### src/rtl/alu_op_sequencer.sv
// -----------------------------------------------------------------------------
// alu_op_sequencer
//
// Operand/result sequencer around an external 8-bit add/subtract ALU.
// Commands (LOAD_A, LOAD_B, ADD, SUB) arrive over a valid/ready handshake.
// The block holds the A/B operand registers and the subtract select that
// drive the ALU. It captures the ALU result one cycle after an ADD/SUB is
// launched. The captured result and its carry/zero flags go to a consumer
// over a second valid/ready handshake. With ACC_WRITEBACK=1 every ADD/SUB
// result is also written back into A, so A behaves as an accumulator.
//
// Ports:
//   clk, rst_n            rising-edge clock, asynchronous active-low reset
//   cmd_valid/cmd_ready   command handshake
//   cmd_op[1:0]           00 LOAD_A, 01 LOAD_B, 10 ADD, 11 SUB
//   cmd_data[7:0]         operand for LOADs (ignored for ADD/SUB)
//   alu_a, alu_b          operand registers, to the ALU
//   alu_sub               ALU subtract select
//   alu_out, alu_carry    ALU result and carry-out
//   res_valid/res_ready   result handshake
//   res_data, res_carry   captured ALU result and carry
//   res_zero              captured result equals zero
//   op_count              number of completed result handshakes (wraps)
// -----------------------------------------------------------------------------
module alu_op_sequencer #(
    parameter bit ACC_WRITEBACK = 1'b1
) (
    input  logic       clk,
    input  logic       rst_n,
    input  logic       cmd_valid,
    output logic       cmd_ready,
    input  logic [1:0] cmd_op,
    input  logic [7:0] cmd_data,
    output logic [7:0] alu_a,
    output logic [7:0] alu_b,
    output logic       alu_sub,
    input  logic [7:0] alu_out,
    input  logic       alu_carry,
    output logic       res_valid,
    input  logic       res_ready,
    output logic [7:0] res_data,
    output logic       res_carry,
    output logic       res_zero,
    output logic [7:0] op_count
);

    typedef enum logic [1:0] {
        ST_IDLE   = 2'b00,
        ST_EXEC   = 2'b01,
        ST_RESULT = 2'b10
    } state_t;

    localparam logic [1:0] OP_LOAD_A = 2'b00;
    localparam logic [1:0] OP_LOAD_B = 2'b01;

    state_t     state_reg;
    logic       cmd_ready_reg;
    logic       res_valid_reg;
    logic [7:0] a_reg;
    logic [7:0] b_reg;
    logic       sub_reg;
    logic [7:0] res_data_reg;
    logic       res_carry_reg;
    logic       res_zero_reg;
    logic [7:0] op_count_reg;

    // Handshake outputs are registered alongside the state so that no
    // command or res_ready input reaches an output combinationally.
    always_ff @(posedge clk or negedge rst_n) begin
        if (!rst_n) begin
            state_reg     <= ST_IDLE;
            cmd_ready_reg <= 1'b1;
            res_valid_reg <= 1'b0;
            a_reg         <= 8'h00;
            b_reg         <= 8'h00;
            sub_reg       <= 1'b0;
            res_data_reg  <= 8'h00;
            res_carry_reg <= 1'b0;
            res_zero_reg  <= 1'b0;
            op_count_reg  <= 8'h00;
        end else begin
            case (state_reg)
                ST_IDLE: begin
                    if (cmd_valid) begin
                        case (cmd_op)
                            OP_LOAD_A: a_reg <= cmd_data;
                            OP_LOAD_B: b_reg <= cmd_data;
                            default: begin
                                // ADD/SUB: operands already sit in A/B, only
                                // the subtract select changes at launch.
                                sub_reg       <= cmd_op[0];
                                state_reg     <= ST_EXEC;
                                cmd_ready_reg <= 1'b0;
                            end
                        endcase
                    end
                end
                ST_EXEC: begin
                    // ALU inputs have been stable since launch; take the result.
                    res_data_reg  <= alu_out;
                    res_carry_reg <= alu_carry;
                    res_zero_reg  <= (alu_out == 8'h00);
                    if (ACC_WRITEBACK) begin
                        a_reg <= alu_out;
                    end
                    state_reg     <= ST_RESULT;
                    res_valid_reg <= 1'b1;
                end
                ST_RESULT: begin
                    // Result registers are untouched here, so they stay
                    // stable for as long as the consumer stalls.
                    if (res_ready) begin
                        state_reg     <= ST_IDLE;
                        res_valid_reg <= 1'b0;
                        cmd_ready_reg <= 1'b1;
                        op_count_reg  <= op_count_reg + 8'd1;
                    end
                end
                default: begin
                    state_reg     <= ST_IDLE;
                    res_valid_reg <= 1'b0;
                    cmd_ready_reg <= 1'b1;
                end
            endcase
        end
    end

    assign cmd_ready = cmd_ready_reg;
    assign res_valid = res_valid_reg;
    assign alu_a     = a_reg;
    assign alu_b     = b_reg;
    assign alu_sub   = sub_reg;
    assign res_data  = res_data_reg;
    assign res_carry = res_carry_reg;
    assign res_zero  = res_zero_reg;
    assign op_count  = op_count_reg;

endmodule

### config.mk
export PLATFORM = asap7
export DESIGN_NAME = alu_op_sequencer
export DESIGN_NICKNAME = d
export VERILOG_FILES = /design/src/rtl/alu_op_sequencer.sv
export SDC_FILE = /design/constraint.sdc
export NUM_CORES = 1
export LEC_CHECK = 0
export BUFFER_PORTS_ARGS = -buffer_cell BUFx2_ASAP7_75t_R
export CAP_MARGIN = 10
export CELL_PAD_IN_SITES_DETAIL_PLACEMENT = 1
export CELL_PAD_IN_SITES_GLOBAL_PLACEMENT = 2
export CORE_ASPECT_RATIO = 2
export CORE_UTILIZATION = 34
export CORNER = BC
export CTS_CLUSTER_DIAMETER = 5
export DETAILED_ROUTE_END_ITERATION = 10
export PLACE_DENSITY_LB_ADDON = 0.1
export SYNTH_ARGS = -nofsm -noshare
export SYNTH_HDL_FRONTEND = slang
export SYNTH_SLANG_ARGS = --single-unit
export TNS_END_PERCENT = 50
### constraint.sdc
# times in ps, capacitances in fF
create_clock -name clk -period 200 [get_ports clk]
set_input_delay 10 -clock clk [delete_from_list [all_inputs] [get_ports clk]]
set_output_delay 10 -clock clk [all_outputs]
set_load 1 [all_outputs]
==> results of run 1 <==
[placed cells by master, fill, tap and decap left out, types with 2 or more instances in the layout]
cell type / synthesis / layout
TIEHIx1: 1 / 39
AND2x2: 3 / 3
XNOR2x2: 3 / 3
BUFx2: 5 / 110
OA21x2: 2 / 2
BUFx3: 0 / 3
BUFx4: 0 / 5
NOR2x1: 19 / 19
XNOR2x1: 4 / 4
INVx1: 40 / 40
OR2x2: 2 / 2
AND4x2: 2 / 2
DFFASRHQNx1: 39 / 39
OR5x1: 3 / 3
AO21x1: 20 / 20
AND3x1: 2 / 2
AO222x2: 8 / 8
NAND2x1: 2 / 2
[final cells by class]
type | instances | area, um2
multi-input cells | 77 | 8.57
clock buffers | 6 | 0.583
inverters | 41 | 1.82
well taps | 90 | 2.62
fillers | 571 | 35.8
repair buffers | 112 | 8.21
tie cells | 39 | 1.71
flip-flops and latches | 39 | 14.8
[timing repair]
action	CTS	global route
setup buffers	0	0
hold endpoints to repair	56	2
hold buffers	48	2
[cell families (layout without fill, tap and decap cells)]
logic type,Yosys count,in the layout,synth area share
AOI/OAI and AO/OA,32,32,0.140
xor gates and xnor gates,7,7,0.0459
buffers and inverters,47,159,0.0896
DFF,39,39,0.575
other,1,39,0.00170
and+or+nand+nor,38,38,0.148
[metrics by stage]
stage	hold slack [ps]	cell area (um2)	setup WS, ps	std cells	util
6_report	1.49	38.3	30.1	404	0.517
2_1_floorplan	-15.8	27.4	25.7	202	-
3_5_place_dp	25.2	34.1	33.0	348	0.460
3_3_place_gp	25.0	34.1	34.4	348	0.460
4_1_cts	0.323	38.2	30.9	402	0.515
5_1_grt	0.160	38.3	27.4	404	0.517
[cell usage after synthesis]
cell / count / area, um2
AO21x1: 20 / 1.75
OR2x2: 2 / 0.175
INVx3: 1 / 0.0729
OR3x4: 1 / 0.131
AND5x2: 1 / 0.292
TIEHIx1: 1 / 0.0437
AND4x2: 2 / 0.233
AND2x2: 3 / 0.262
NOR2x1: 19 / 1.66
AOI21x1: 1 / 0.117
OA21x2: 2 / 0.204
XNOR2x2: 3 / 0.481
AND3x1: 2 / 0.175
OR4x2: 1 / 0.117
OR4x1: 1 / 0.102
OR5x2: 1 / 0.131
AO222x2: 8 / 1.40
OAI21x1: 1 / 0.117
DFFASRHQNx1: 39 / 14.8
BUFx4f: 1 / 0.117
XNOR2x1: 4 / 0.700
NAND2x1: 2 / 0.175
OR5x1: 3 / 0.350
INVx1: 40 / 1.75
BUFx2: 5 / 0.365
[power by group through the flow]
| stage | Combinational, W | Clock [W] | Sequential, W |
|---|---|---|---|
| 6_report | 0.000415 | 0.000155 | 0.000483 |
| 5_1_grt | 0.000439 | 0.000167 | 0.000490 |
| 4_1_cts | 0.000420 | 0.000161 | 0.000483 |
| 3_5_place_dp | 0.000396 | 0 | 0.000491 |
| 3_3_place_gp | 0.000393 | 0 | 0.000490 |
| 2_1_floorplan | 0.000251 | 0 | 0.000480 |
[per-layer routing]
metal,share of wire,up-vias
M6,0,0
M5,0.059,0
M2,0.33,1088
M7,0,-
M4,0.068,38
M3,0.54,100
M1,-,779
[critical path: cells and delay by family (launching register included)]
kind,cells,cell delay (ps)
simple gates,2,86
flops,1,49
xor+xnor,1,10
buf+inv,1,9
[final timing paths]
| check | startpoint | slack (ps) | cells after the start | to |
|---|---|---|---|---|
| setup / recovery | state_reg[0]$_DFFE_PN0P_ | 30 | 4 | op_count[7]$_DFFE_PN0P_ |
| hold / removal | cmd_valid | 1 | 3 | state_reg[0]$_DFFE_PN0P_ |
| hold reg to reg | cmd_ready$_DFFE_PN1P_ | 41 | 1 | cmd_ready$_DFFE_PN1P_ |
| max in group asynchronous | rst_n | 149 | 5 | alu_b[6]$_DFFE_PN0P_ |
| min in group asynchronous | rst_n | 14 | 5 | cmd_ready$_DFFE_PN1P_ |
| setup reg to reg | state_reg[0]$_DFFE_PN0P_ | 30 | 4 | op_count[7]$_DFFE_PN0P_ |
==> run metrics, run 1 <==
Final Max Slew Viols 0; Clk pin slew, worst setup/hold paths approximately 15 ps; final layout net count 338; Initial Util 0.347; period utilisation layout 0.850; num rows 45; total gr overflow 0; status finished, final reports clean; initial drt markers 36; die area 116 um2; cell leakage power 16.3 nW; Setup violations, final 0; CP max stage cell DFFASRHQNx1; Slowest Stage Delay on Critical Path about 49 ps; IO buf count 59; Worst VDD drop 4.55 mV; global routing usage on M3 0.155; DRT Pass-1 Iters 3; Ports 60; Logic pwr share 0.394; post-route antenna net violation count 0; clk buf depth 2; Slew HR 0.697; PD cells 27500 nW/um2; worst clock skew 1.59 ps; ant diodes 0; H-tree levels 2; Critical Path Start Type register; GR Layer Usage M2 0.116; WL M4 between 40 and 50 um; CP Data Arrival Time between 150 and 200 ps; mapped cell area 25.7 um2; final wirelength between 600 and 700 um; Via density between 4 and 5; Vias approximately 2000; M4 Resource Use GR 0.0242; Netlist cell types 25; first-pass GRT wire length ~980 um; Psw approximately 0.00034 W; Crit. End Element register; crit path cell chain INVx3, OR5x2, OR5x1, XNOR2x1; Die Ht around 14 um; crit path kind register to register; fraction of layout cells with a size suffix above 1 0.455; DRT M2 WL about 200 um; CP Data Required Time roughly 230 ps; post-synthesis sequential area ratio 0.575; number of global-route vias before repair between 2000 and 2500; final hold violations 0; Design Power about 0.0011 W; synthesis-to-layout area growth 49.0%; min Tclk post-route roughly 170 ps; Max Clk Rate a little under 6 GHz; Yosys reg bits 39; Skew-Pair Late Insertion Delay between 40 and 50 ps; post-cts sizing count 0; switching portion of total power 0.323; RSZ-0062 raised after global routing false; gr usage total 0.0683; cell-internal power around 0.00071 W; post-route setup TNS 0 ps; post-synthesis average cell area about 0.16 um2; Avg WL per Cell 1.52 um; CTS tree done; Die W just over 8 um; busiest grt layer M3; CTS Root Cell BUFx4; Residual DRC 0; gpl congestion between 0.5 and 0.6; DR WL M3 332 um; yosys warns 1; Max Fanout on Critical Path 6; # Max-Cap Violations 0; min-delay worst type input pin to register; pin count of the biggest net entering global routing 30; Reg power frac 0.459; CORE AREA between 70 and 80 um2; dpl hpwl around 440 um; Synth Instances roughly 160; Worst-Margin Slew 97.1 ps; clock share of power 0.147; TritonCTS Sinks 39; CTS buffer count 5
Note: power is estimated with default switching activity, not from simulation.
==> inputs of run 2 (changes only) <==
--- a/config.mk
+++ b/config.mk
@@ -10,7 +10,7 @@
 export CELL_PAD_IN_SITES_DETAIL_PLACEMENT = 1
 export CELL_PAD_IN_SITES_GLOBAL_PLACEMENT = 2
 export CORE_ASPECT_RATIO = 2
-export CORE_UTILIZATION = 34
+export CORE_UTILIZATION = 31
 export CORNER = BC
 export CTS_CLUSTER_DIAMETER = 5
 export DETAILED_ROUTE_END_ITERATION = 10
==> constraint.sdc (replaced) <==
# times in ps, capacitances in fF
create_clock -name clk -period 150 [get_ports clk]
set_input_delay 7.5 -clock clk [delete_from_list [all_inputs] [get_ports clk]]
set_output_delay 7.5 -clock clk [all_outputs]
set_load 1 [all_outputs]
==> run 2 against run 1 <==
  * The run now ends with setup timing unresolved
  * Critical endpoint unchanged
  * Sequential cell count stayed put
  * Sequential share of layout area shrank 1.5 points
  * Wire length is 5.2% higher
  * Worst setup slack lost 37 ps
  * Via count grew 3.1%
  * Critical path type unchanged
==> run metrics, run 2 (synthesis results as in run 1) <==
CTS Root Cell BUFx4; clk buf depth 2; Residual DRC 0; final wirelength between 600 and 700 um; min-delay worst type input pin to register; Via density a little under 5; CORE AREA 80.9 um2; ant diodes 0; die area about 130 um2; fin cells 419; post-route antenna net violation count 0; Worst VDD drop ~6.5 mV; H-tree levels 2; Setup violations, final 6; total gr overflow 0; DRT Pass-1 Iters 2; # placed instances between 300 and 400; Avg WL per Cell about 1.5 um; fraction of layout cells with a size suffix above 1 0.480; CP Data Arrival Time 186 ps; Worst-Margin Slew around 70 ps; crit path kind register to register; status finished with violations; CTS tree done; gpl congestion about 0.5; first-pass GRT wire length between 1000 and 1500 um; PD cells 37700 nW/um2; Slew HR 0.782; Final Max Slew Viols 0; TritonCTS Sinks 39; Max Clk Rate around 6.4 GHz; CTS buffer count 5; Max Fanout on Critical Path 5; final hold violations 0; dpl cell area roughly 35 um2; DR WL M3 approximately 370 um; dpl hpwl 463 um; RSZ-0062 raised after global routing true; num rows 47; DRT M2 WL 198 um; Skew-Pair Late Insertion Delay 41 ps; Vias about 2100; WL M4 46 um; top sig layer M5; IO buf count just under 60; CP Data Required Time approximately 180 ps; Reg2Reg Depth 4; final instance area 39.8 um2; worst clock skew ~1.8 ps; crit path cell chain INVx3, OR5x2, OR5x1, XNOR2x1; Ports 60; Hold Path Stages 4; failing checks setup timing; Critical Path Start Type register; final setup margin -7.31 ps; pin count of the biggest net entering global routing 21; Worst R2R Setup Slack -7 ps; pre-CTS WS -11.6 ps; Crit. End Element register; Die Ht between 10 and 15 um; Clk pin slew, worst setup/hold paths 17 ps; min Tclk post-route between 150 and 200 ps; Die W around 8.4 um; initial drt markers 25; gr usage total 0.0678; # Max-Cap Violations 0; period utilisation layout 1.05; most frequent cells in the layout BUFx2, INVx1, DFFASRHQNx1, TIEHIx1, AO21x1; cell leakage power 17.9 nW; number of global-route vias before repair about 2100; most common cell after layout, fill and taps aside BUFx2; final layout net count roughly 350; Slowest Stage Delay on Critical Path roughly 49 ps; Initial Util 0.318; CP max stage cell DFFASRHQNx1; synthesis-to-layout area growth 55.0%
## run 2: final cells by class
cell class                      instances  area (um2)
Clock buffer                            8       0.889
Sequential cell                        39        14.8
Timing Repair Buffer                  121        9.20
Tie cell                               39        1.71
Tap cell                               94        2.74
Multi-Input combinational cell         77        8.69
Fill cell                             607        41.0
Inverter                               41        1.84
## run 2: worst max-delay path: cells and delay by family, from the launching register on
kind / cells / cell delay [ps]
buf+inv: 1 / 8
xor+xnor: 1 / 10
flops: 1 / 49
simple gates: 2 / 77
## run 2: metrics by stage
stage / util / setup TNS [ps] / hold slack [ps] / total power, W
final: 0.493 / -20.0 / 3.17 / 0.00150
after global routing: 0.493 / -57.6 / 1.84 / 0.00156
after CTS: 0.485 / -37.9 / 2.56 / 0.00151
after detailed placement: 0.431 / -46.7 / 20.8 / 0.00121
after global placement: 0.431 / -46.7 / 21.1 / 0.00121
after floorplan: - / -149 / -18.3 / 0.000982
## run 2: power by group
part / internal (W) / switching (W)
Combinational: 0.000347 / 0.000250
Sequential: 0.000542 / 0.0000971
Clock: 0.000142 / 0.000126
## run 2: worst paths after layout
check / to / startpoint
setup / recovery: op_count[7]$_DFFE_PN0P_ / state_reg[0]$_DFFE_PN0P_
hold / removal: alu_b[4]$_DFFE_PN0P_ / cmd_data[4]
setup reg to reg: op_count[7]$_DFFE_PN0P_ / state_reg[0]$_DFFE_PN0P_
hold reg to reg: cmd_ready$_DFFE_PN1P_ / cmd_ready$_DFFE_PN1P_
max in group asynchronous: state_reg[0]$_DFFE_PN0P_ / rst_n
min in group asynchronous: cmd_ready$_DFFE_PN1P_ / rst_n
## run 2: layer usage
| layer | vias to the layer above | global-route usage |
|---|---|---|
| M2 | 1130 | 0.115 |
| M5 | 0 | 0.0312 |
| M6 | 0 | 0 |
| M1 | 799 | - |
| M3 | 104 | 0.156 |
| M7 | - | 0 |
| M4 | 34 | 0.0239 |
## run 2: timing repair
item                                    in CTS  in global routing
gates cloned                                 0                  0
resized for setup                            0                  2
hold buffers                                48                  0
setup buffers                                0                  5
pin swaps                                    4                  3
endpoints found under the hold margin       52                  0
endpoints found under the setup margin      18                 23
